$ cat src/rtl/std_csr_pkg.sv
// Shared definitions for the CSR bit-write front end.
//   csr_op_e          : request operation encodings (matches the 2-bit req_op port)
//   csr_bitwr_state_e : control FSM states of std_csr_bitwr
package std_csr_pkg;

  typedef enum logic [1:0] {
    CSR_OP_READ  = 2'b00,
    CSR_OP_WRITE = 2'b01,
    CSR_OP_SET   = 2'b10,
    CSR_OP_CLEAR = 2'b11
  } csr_op_e;

  typedef enum logic [1:0] {
    CSR_BITWR_IDLE = 2'b00,
    CSR_BITWR_EXEC = 2'b01,
    CSR_BITWR_RESP = 2'b10
  } csr_bitwr_state_e;

endpackage

$ cat src/rtl/std_csr_bitwr_mask.sv
// Combinational enable/data generator for a bit-enable storage element.
// Ports:
//   op        : requested operation (read/write/set/clear)
//   data      : write value, or set/clear bit mask
//   stor_q    : current storage value (used for read-only violation detection)
//   en        : per-bit enable, never set outside WMASK
//   d         : per-bit data
//   violation : request touches a read-only bit
module std_csr_bitwr_mask
  import std_csr_pkg::*;
#(
  parameter int unsigned           DATA_WIDTH = 64,
  parameter logic [DATA_WIDTH-1:0] WMASK      = '1
) (
  input  csr_op_e               op,
  input  logic [DATA_WIDTH-1:0] data,
  input  logic [DATA_WIDTH-1:0] stor_q,
  output logic [DATA_WIDTH-1:0] en,
  output logic [DATA_WIDTH-1:0] d,
  output logic                  violation
);

  always_comb begin
    en        = '0;
    d         = '0;
    violation = 1'b0;
    case (op)
      CSR_OP_WRITE: begin
        en        = WMASK;
        d         = data;
        // A write that merely restates the read-only bits is not a violation.
        violation = |((data ^ stor_q) & ~WMASK);
      end
      CSR_OP_SET: begin
        en        = data & WMASK;
        d         = '1;
        violation = |(data & ~WMASK);
      end
      CSR_OP_CLEAR: begin
        en        = data & WMASK;
        d         = '0;
        violation = |(data & ~WMASK);
      end
      default: begin
        en        = '0;
        d         = '0;
        violation = 1'b0;
      end
    endcase
  end

endmodule

$ cat src/rtl/std_csr_bitwr.sv
// Read-modify-write control stage in front of a bit-enable DFF storage.
// Accepts one read/write/set/clear request, drives the storage enable/data for
// exactly one cycle, then returns the pre-update storage value.
// Ports:
//   clk, resetn          : clock, asynchronous active-low reset
//   req_valid/req_ready  : request handshake; req_op, req_data carry the request
//   stor_q               : storage current value
//   stor_en, stor_d      : storage per-bit enable and data (non-zero only in EXEC)
//   rsp_valid/rsp_ready  : response handshake; rsp_rdata, rsp_err carry the response
// Optional feature: define STD_CSR_BITWR_ROERR_EN to suppress requests touching
// read-only bits and flag them on rsp_err; otherwise rsp_err is constant 0.
module std_csr_bitwr
  import std_csr_pkg::*;
#(
  parameter int unsigned           DATA_WIDTH = 64,
  parameter logic [DATA_WIDTH-1:0] WMASK      = '1
) (
  input  logic                  clk,
  input  logic                  resetn,
  input  logic                  req_valid,
  output logic                  req_ready,
  input  logic [1:0]            req_op,
  input  logic [DATA_WIDTH-1:0] req_data,
  input  logic [DATA_WIDTH-1:0] stor_q,
  output logic [DATA_WIDTH-1:0] stor_en,
  output logic [DATA_WIDTH-1:0] stor_d,
  output logic                  rsp_valid,
  input  logic                  rsp_ready,
  output logic [DATA_WIDTH-1:0] rsp_rdata,
  output logic                  rsp_err
);

  csr_bitwr_state_e      state_q, state_d;
  csr_op_e               op_q;
  logic [DATA_WIDTH-1:0] data_q;
  logic [DATA_WIDTH-1:0] rdata_q;
  logic                  err_q;
  logic                  capture_req;
  logic                  capture_rsp;

  logic [DATA_WIDTH-1:0] mask_en;
  logic [DATA_WIDTH-1:0] mask_d;
  logic                  mask_violation;
  logic                  exec_violation;

  std_csr_bitwr_mask #(
    .DATA_WIDTH (DATA_WIDTH),
    .WMASK      (WMASK)
  ) u_mask (
    .op        (op_q),
    .data      (data_q),
    .stor_q    (stor_q),
    .en        (mask_en),
    .d         (mask_d),
    .violation (mask_violation)
  );

`ifdef STD_CSR_BITWR_ROERR_EN
  assign exec_violation = mask_violation;
`else
  logic unused_violation;
  assign unused_violation = mask_violation;
  assign exec_violation   = 1'b0;
`endif

  always_ff @(posedge clk or negedge resetn) begin
    if (!resetn) begin
      state_q <= CSR_BITWR_IDLE;
    end else begin
      state_q <= state_d;
    end
  end

  always_ff @(posedge clk or negedge resetn) begin
    if (!resetn) begin
      op_q    <= CSR_OP_READ;
      data_q  <= '0;
      rdata_q <= '0;
      err_q   <= 1'b0;
    end else begin
      if (capture_req) begin
        op_q   <= csr_op_e'(req_op);
        data_q <= req_data;
      end
      if (capture_rsp) begin
        rdata_q <= stor_q;
        err_q   <= exec_violation;
      end
    end
  end

  // Storage controls depend only on registered state and the captured request,
  // so reset forces stor_en low through state_q without a clock edge.
  always_comb begin
    state_d     = state_q;
    req_ready   = 1'b0;
    rsp_valid   = 1'b0;
    stor_en     = '0;
    stor_d      = '0;
    capture_req = 1'b0;
    capture_rsp = 1'b0;
    case (state_q)
      CSR_BITWR_IDLE: begin
        req_ready = 1'b1;
        if (req_valid) begin
          capture_req = 1'b1;
          state_d     = CSR_BITWR_EXEC;
        end
      end
      CSR_BITWR_EXEC: begin
        stor_en     = exec_violation ? '0 : mask_en;
        stor_d      = mask_d;
        capture_rsp = 1'b1;
        state_d     = CSR_BITWR_RESP;
      end
      CSR_BITWR_RESP: begin
        rsp_valid = 1'b1;
        if (rsp_ready) begin
          state_d = CSR_BITWR_IDLE;
        end
      end
      default: begin
        state_d = CSR_BITWR_IDLE;
      end
    endcase
  end

  assign rsp_rdata = rdata_q;
  assign rsp_err   = err_q;

endmodule
$ cat config.mk
export PLATFORM = ihp-sg13g2
export DESIGN_NAME = std_csr_bitwr
export DESIGN_NICKNAME = d
export VERILOG_FILES = /design/src/rtl/std_csr_pkg.sv /design/src/rtl/std_csr_bitwr_mask.sv /design/src/rtl/std_csr_bitwr.sv
export SDC_FILE = /design/constraint.sdc
export NUM_CORES = 1
export LEC_CHECK = 0
export BUFFER_PORTS_ARGS = -buffer_cell sg13g2_buf_2
export CELL_PAD_IN_SITES_DETAIL_PLACEMENT = 0
export CELL_PAD_IN_SITES_GLOBAL_PLACEMENT = 1
export CORE_UTILIZATION = 32
export CTS_CLUSTER_SIZE = 6
export DETAILED_ROUTE_END_ITERATION = 16
export GPL_ROUTABILITY_DRIVEN = 0
export PLACE_DENSITY_LB_ADDON = 0.12
export SYNTH_ARGS = -nofsm -noshare
export SYNTH_HDL_FRONTEND = slang
export SYNTH_SLANG_ARGS = --single-unit
$ cat constraint.sdc
create_clock -name clk -period 1.15 [get_ports clk]
set_input_delay 0.0575 -clock clk [delete_from_list [all_inputs] [get_ports clk]]
set_output_delay 0.0575 -clock clk [all_outputs]
set_load 0.01 [all_outputs]
# == Yosys cells after proc, flatten, opt, wreduce, memory -nomap -nowiden ==
# Cells that the tools add are included.
# word_totals
ff_bits,132
latch_bits,0
ramBits,0
rom_bits,0
input_bits,134
out_inout_bits,195
wordCells,26
memories,0
# op_classes
add_sub_neg,0
mul,0
div,0
order_cmp,0
eq_ne,7
shifts,0
n_mux,12
bitwise_logic,0
n_reduce_logical,3
# op_table
operator,n
case mux 64 bit (2 select lines),2
two-way mux 64 bit,2
== test 2 bit (second input constant),3
case mux 2 bit (3 select lines),1
two-way mux 1 bit,5
== test 2 x 1 -> 1 bit (second input constant),2
two-way mux 2 bit,2
inequality test 2 bit (second input constant),2
zero test 2 bit,1
AND reduction 2 bit,1
OR reduction 2 bit,1

# == Logic depth before layout (Yosys ltp) ==
# Gate-level depths: netlist (run 1).
# logic_depth
depth_word,4
mapped_depth,6
mapped_depth_nobuf,3

# == Modules after synthesis ==
# Synthesis (run 1) repeated with hierarchy kept, for this count alone.
# hier_totals
cells_unflattened,589
hier_area_um2,12864.1
# by_module_without_submodules
module,n_inst,cells_per_inst,area_per_inst_um2,seq_area_each_um2
std_csr_bitwr,1,429,10844.7,6466.5
std_csr_bitwr_mask,1,160,2019.4,0.0

# == Worst setup path before layout (run 1) ==
# No wires, ideal clock.
# synth_timing
kind,reg-to-reg
start,register state_q[1]
end,register data_q[20]
setup_time_ns,0.118
arrival_time_ns,0.692
t_required_ns,1.032
slack_ns,0.340
path_stages_with_launch,7
path_buffers,3
period_less_slack_ns,0.810
path_cell_list,dfrbpq_1 -> nor2_2 -> nand2_2 -> buf_4 -> buf_16 -> buf_16 -> mux2_1
# synth_between
elab_chain_cells,2
# synth_rtl
item,line,rtl
start: declaration,std_csr_bitwr.sv:33,"csr_bitwr_state_e state_q, state_d;"
start signal: assignment,std_csr_bitwr.sv:70,state_q <= state_d;
zero test 2 bit,std_csr_bitwr.sv:102,case (state_q)
two-way mux 1 bit,std_csr_bitwr.sv:102,
end signal: assignment,std_csr_bitwr.sv:83,data_q <= req_data;
end: declaration,std_csr_bitwr.sv:35,logic [DATA_WIDTH-1:0] data_q;
# Every way passes these cells.
# A chain may end at the register's enable or synchronous reset.

# == Worst setup path in the final report (run 1) ==
# layout_timing
start,register op_q[1]
end,output stor_en[46]
# layout_between
elab_chain_cells,4
elab_cells_between_ends,6
classes_between,eq/ne: 3; mux: 2; reduce/logical: 1
# layout_rtl
item,line,rtl
start: declaration,std_csr_bitwr.sv:34,csr_op_e op_q;
start signal: assignment,std_csr_bitwr.sv:82,op_q <= csr_op_e'(req_op);
== test 2 bit,std_csr_bitwr_mask.sv:27,case (op)
OR reduction 2 bit (no source line),n/a,
case mux 64 bit (2 select lines) (*),std_csr_bitwr_mask.sv:27,
two-way mux 64 bit (*),std_csr_bitwr.sv:102,
end: declaration,std_csr_bitwr.sv:25,"output logic [DATA_WIDTH-1:0] stor_en,"
# Mark *: on every way between the ends. The rest lies on a longest branch, timed or not.

==> results of run 1 <==
==> cell usage after synthesis <==
cell type / instances / area share (%)
a21oi_1: 128 / 9.7
buf_1: 2 / 0.12
buf_16: 4 / 1.5
buf_2: 24 / 1.8
buf_4: 11 / 1.3
buf_8: 19 / 3.7
dfrbpq_1: 132 / 54
inv_1: 1 / 0.045
mux2_1: 130 / 20
nand2_1: 65 / 3.9
nand2_2: 1 / 0.091
nand2b_1: 3 / 0.23
nor2_1: 64 / 3.9
nor2_2: 1 / 0.091
nor2b_1: 1 / 0.075
nor2b_2: 1 / 0.11
tielo: 1 / 0.060
==> worst max-delay path, delay by kind of cell (launching register included) <==
family	cells	cell delay [ns]
buf+inv	5	0.47
flops	1	0.21
compound gates	1	0.09
simple gates	1	0.07
==> sequential cells by signal (all words and copies together), names as in the netlist <==
signal,flops
rsp_rdata,64
state_q,2
data_q,64
op_q,2
==> cell type report <==
cell class / count / share of cell area [%]
clock buffer: 49 / 6.84
sequential: 132 / 29.4
timing repair buffer: 624 / 38.6
inverter: 1 / 0.0248
clock inverter: 4 / 0.0990
tie: 1 / 0.0330
multi-input combinational: 394 / 25.0
==> worst max path at each step <==
stage | endpoint | startpoint | slack [ns]
global route | stor_en[10] | op_q[0] | -0.21
CTS | stor_d[34] | op_q[0] | -0.17
floorplan | data_q[20] | state_q[1] | 0.34
global placement | rsp_rdata[50] | state_q[1] | 0.14
detailed placement | stor_en[34] | op_q[1] | 0.08
finish | stor_en[46] | op_q[1] | -0.12
==> through the flow <==
stage | TNS, ns | hold slack (ns) | util (%)
2_1_floorplan | 0 | 0.155 | -
3_3_place_gp | 0 | 0.250 | 41.5
3_5_place_dp | 0 | 0.250 | 41.5
4_1_cts | -15.01 | 0.0553 | 58.7
5_1_grt | -21.32 | 0.0488 | 60.1
6_report | -9.34 | 0.0598 | 60.1
==> placed cells by master (no fill, tap or decap) <==
| master | Yosys | routed |
|---|---|---|
| a21oi_1 | 128 | 25 |
| a21oi_2 | 0 | 103 |
| buf_1 | 2 | 62 |
| buf_16 | 4 | 57 |
| buf_2 | 24 | 349 |
| buf_4 | 11 | 10 |
| buf_8 | 19 | 64 |
| dfrbpq_1 | 132 | 128 |
| dfrbpq_2 | 0 | 4 |
| dlygate4sd3_1 | 0 | 131 |
| inv_1 | 1 | 5 |
| mux2_1 | 130 | 130 |
| nand2_1 | 65 | 12 |
| nand2_2 | 1 | 54 |
| nand2b_1 | 3 | 1 |
| nand2b_2 | 0 | 2 |
| nor2_1 | 64 | 10 |
| nor2_2 | 1 | 55 |
| nor2b_1 | 1 | 1 |
| nor2b_2 | 1 | 1 |
| tielo | 1 | 1 |
==> logic make-up (layout without fill, tap and decap cells) <==
group	count (synthesis)	in the layout	share of synthesized area [%]
AOI/OAI and AO/OA	128	128	9.65
muxes	130	130	19.6
and+or+nand+nor	136	136	8.37
DFF	132	132	53.8
buffers and inverters	61	678	8.54
other	1	1	0.0603
==> layer usage <==
layer	track usage [%]	share of wire [%]	up-vias
Metal1	-	-	3360
Metal3	14.4	44	62
Metal4	0	0.73	0
Metal2	23.2	55	3017
Metal5	0	0	-
==> power breakdown <==
group          switching (W)  internal, W
registers            0.00115      0.00939
logic                0.00551      0.00755
clock network        0.00168      0.00413
total                0.00834       0.0211
==> what timing repair did <==
| item | 4_1_cts | 5_1_grt |
|---|---|---|
| hold buffers | 131 | 0 |
| hold endpoints to repair | 131 | 0 |
| gates resized for setup | 340 | 69 |
| pin swaps | 69 | 68 |
| setup buffers | 24 | 18 |
| setup endpoints to repair | 128 | 129 |
==> results.yml, run 1 <==
run_status:
  status: "finished, violations left"
  violations: "max-fanout violations, negative setup slack"
routing:
  post_drt_wl_per_cell_um: 30.9
  wl_metal3_um: 16400
  via_count: 6439
  wl_metal4_um: 271
  ant_nets: 0
  wl_um: 37300
  vias_per_cell: 5.34
  drt-metal2-wl_um: 20700
  dr.first_iter.drc_count: 296
  route.detailed.drc: 0
  drt_first_pass_iters: 4
cts:
  clk_latency_ns: 0.37
  cts_made_buffers: 49
  clock-sinks: 132
  cts.path.max_buffers: 3
  cts_tree: "done"
  clk_pin_slew_ns: 0.02
  htree_num_levels: 5
  root_buffer: "buf_8"
timing:
  hold_violations: 0
  worstMarginPinSlew_ns: 0.253
  timing.final.ws_setup_ns: -0.116
  drv_slew: 0
  layout_min_cycle_time_ns: 1.27
  rsz0062_at_grt: "true"
  max_freq_ghz: 0.790
  worst_clock_skew_ns: 0.00309
  maxSlewHeadroom_pct: 89.9
  min_period_over_period_pct: 110
  drv_fanout: 1
  setup_viol: 128
hold_path:
  hold_start: "req_valid"
  hold_depth: 4
  hold_end: "state_q[0]"
  hold_path.class: "input pin to flop"
global_routing:
  grt_max_degree: 17
  antenna_found_initial: 0
  grt_pass1_wl_um: 54100
  grt_pass1_vias: 7014
  grt-ovfl-total: 0
  globalRouteTotalUtil_pct: 9.18
worst_setup_path:
  reg2reg_depth: 7
  end_kind: "primary output"
  worst_path_max_delay_cell: "dfrbpq_2"
  cp_max_fo: 8
  critPathRequiredTime_ns: 1.09
  reg2reg_from: "state_q[1]"
  reg2reg_slack_ns: 0.05
  rr_endpoint: "data_q[40]"
  worst-setup-path-type: "flop to primary output"
  crit_chain: "buf_2 > buf_8 > buf_4 > buf_8 > a21oi_1 > nor2_2 > buf_2"
  max_stage_delay_ns: 0.21
  arrival_ns: 1.21
  startpoint_type: "flop"
cells_and_area:
  multi_input_area_mm2: 0.00549
  seq_area_mm2: 0.00647
  n_fill_cell: 1762
  area_growth_syn_to_layout_pct: 82.8
  nets: 1337
  drive_gt1_share_pct: 58.0
  n_antenna_cell: 0
  fin_cells: 1205
  postLayoutCellArea_mm2: 0.0220
die:
  num_tap_cells: 0
  ios: 329
  start_util_pct: 32.9
  die-area_mm2: 0.0524
  num_rows: 50
  fp.dieW_um: 229
  coreArea_mm2: 0.0366
  fp.dieH_um: 229
synth:
  synth.avg_cell_area_um2: 20.5
  synth_cell_type_count: 17
  netlist_area_mm2: 0.0120
  yosys_register_bits: 132
  ys_seq_area_share_pct: 53.8
  ys.warnings.count: 1
  syn_inst: 588
  synth_nets: 722
pwr:
  p_leak_nw: 1180
  power.density_mw_per_mm2: 1340
  peakVddDrop_mv: 14.1
  p_total_w: 0.0294
place:
  io_buffers: 327
  dp_slack_ns: 0.0815
  placed_cells: 981
  dp_hpwl_um: 27300
  place_area_mm2: 0.0152
flow_run:
  drv_cap: 0
Note: power is estimated with default switching activity, not from simulation.
==> run 2, diff against run 1 <==
Settings changed: CORE_ASPECT_RATIO from default to 1.75.
==> results.yml, run 2 (synthesis gave the netlist of run 1 again) <==
run_status:
  status: "finished, violations left"
  violations: "max-fanout violations, negative setup slack"
worst_setup_path:
  reg2reg_from: "state_q[1]"
  worst-setup-path-type: "flop to primary output"
  cp_max_fo: 8
  reg2reg_slack_ns: 0.07
  arrival_ns: 1.22
  end_kind: "primary output"
  startpoint_type: "flop"
  reg2reg_depth: 5
  critPathRequiredTime_ns: 1.09
  rr_endpoint: "rsp_rdata[47]"
global_routing:
  antenna_found_initial: 0
  grt_max_degree: 17
  grt-ovfl-total: 0
  globalRouteTotalUtil_pct: 9.16
  grt_pass1_vias: 7172
  grt_pass1_wl_um: 54400
die:
  num_tap_cells: 0
  ios: 329
  start_util_pct: 32.5
  coreArea_mm2: 0.0370
  die-area_mm2: 0.0529
  fp.dieH_um: 291
  fp.dieW_um: 182
  num_rows: 67
timing:
  maxSlewHeadroom_pct: 89.7
  drv_slew: 0
  setup_viol: 127
  worstMarginPinSlew_ns: 0.257
  rsz0062_at_grt: "true"
  max_freq_ghz: 0.784
  min_period_over_period_pct: 111
  worst_clock_skew_ns: 0.0108
  drv_fanout: 1
  hold_violations: 0
  timing.final.ws_setup_ns: -0.125
  layout_min_cycle_time_ns: 1.28
  whs_ns: 0.0301
routing:
  wl_um: 36900
  dr.first_iter.drc_count: 214
  post_drt_wl_per_cell_um: 31.0
  via_count: 6348
  ant_nets: 0
  vias_per_cell: 5.33
  route.detailed.drc: 0
  drt_first_pass_iters: 4
cells_and_area:
  layout_commonest_cell: "buf_2"
  drive_gt1_share_pct: 59.1
  fin_cells: 1192
  n_fill_cell: 1868
  mostFrequentLayoutCells: "buf_2 (349), dlygate4sd3_1 (132), mux2_1 (130)"
  area_growth_syn_to_layout_pct: 80.0
  postLayoutCellArea_mm2: 0.0216
  nets: 1324
  n_antenna_cell: 0
cts:
  root_buffer: "buf_8"
  cts_made_buffers: 49
  clk_pin_slew_ns: 0.02
  cts_tree: "done"
  htree_num_levels: 5
  clock-sinks: 132
  cts.path.max_buffers: 3
  clk_latency_ns: 0.37
pwr:
  power.density_mw_per_mm2: 1340
  power_switching_w: 0.00834
  combPwrFrac_pct: 43.5
  peakVddDrop_mv: 18.2
  clkPwrFrac_pct: 20.2
  p_leak_nw: 1210
  power_frac_seq_pct: 36.4
  switching_share_pct: 28.7
  p_total_w: 0.0291
  internal_power_w: 0.0207
place:
  io_buffers: 327
  placed_cells: 983
  dp_slack_ns: 0.0739
  place_area_mm2: 0.0152
  dp_hpwl_um: 27200
hold_path:
  hold_start: "req_valid"
  hold_depth: 4
  hold_end: "state_q[0]"
  hold_path.class: "input pin to flop"
flow_run:
  drv_cap: 0
[run 2: area by class of cell]
cell class	count	area [µm²]	share of cell area [%]
sequential	132	6470	29.9
inverter	1	5.44	0.0251
clock buffer	49	1500	6.95
multi-input combinational	394	5550	25.6
timing repair buffer	611	8080	37.3
clock inverter	4	21.8	0.101
tie	1	7.26	0.0335
[run 2: worst max-delay path, cell delays in order (launching register included)]
cell and delay, ns:
dfrbpq_2 0.18, nor2b_2 0.12, buf_8 0.14, buf_2 0.11
buf_8 0.07, nand2_1 0.05, a21oi_1 0.08, buf_2 0.09
[run 2: through the flow]
| step | TNS (ns) | utilization, % |
|---|---|---|
| after global routing | -21.12 | 58.6 |
| after floorplan | 0 | - |
| after detailed placement | 0 | 41.0 |
| final | -9.33 | 58.6 |
| after global placement | 0 | 41.0 |
| after CTS | -13.72 | 56.9 |
[run 2: power groups by stage]
| stage | combinational, W | clock, W | sequential, W |
|---|---|---|---|
| CTS | 0.0118 | 0.00591 | 0.0105 |
| floorplan | 0.00518 | 0 | 0.0103 |
| finish | 0.0126 | 0.00586 | 0.0106 |
| global route | 0.0135 | 0.00616 | 0.0108 |
| detailed placement | 0.00824 | 0 | 0.0104 |
| global placement | 0.00816 | 0 | 0.0103 |
[run 2: worst max path at each step]
stage | startpoint | endpoint | slack, ns | cells after the start
5_1_grt | op_q[0] | stor_d[31] | -0.22 | 7
2_1_floorplan | state_q[1] | data_q[20] | 0.34 | 6
3_3_place_gp | state_q[1] | rsp_rdata[44] | 0.12 | 5
4_1_cts | op_q[0] | stor_d[47] | -0.16 | 7
6_report | op_q[0] | stor_d[54] | -0.13 | 7
3_5_place_dp | state_q[1] | rsp_rdata[49] | 0.07 | 5
[run 2: metal layers]
| metal | track usage, % | wire [µm] |
|---|---|---|
| Metal5 | 0 | 0 |
| Metal4 | 0.0424 | 429 |
| Metal3 | 14.9 | 17100 |
| Metal2 | 22.5 | 19400 |
[run 2: repair_timing]
item | CTS | global route
pin swaps | 70 | 67
setup endpoints to repair | 128 | 131
hold buffers | 132 | 0
setup buffers | 18 | 6
endpoints found under the hold margin | 133 | 0
resized for setup | 308 | 87
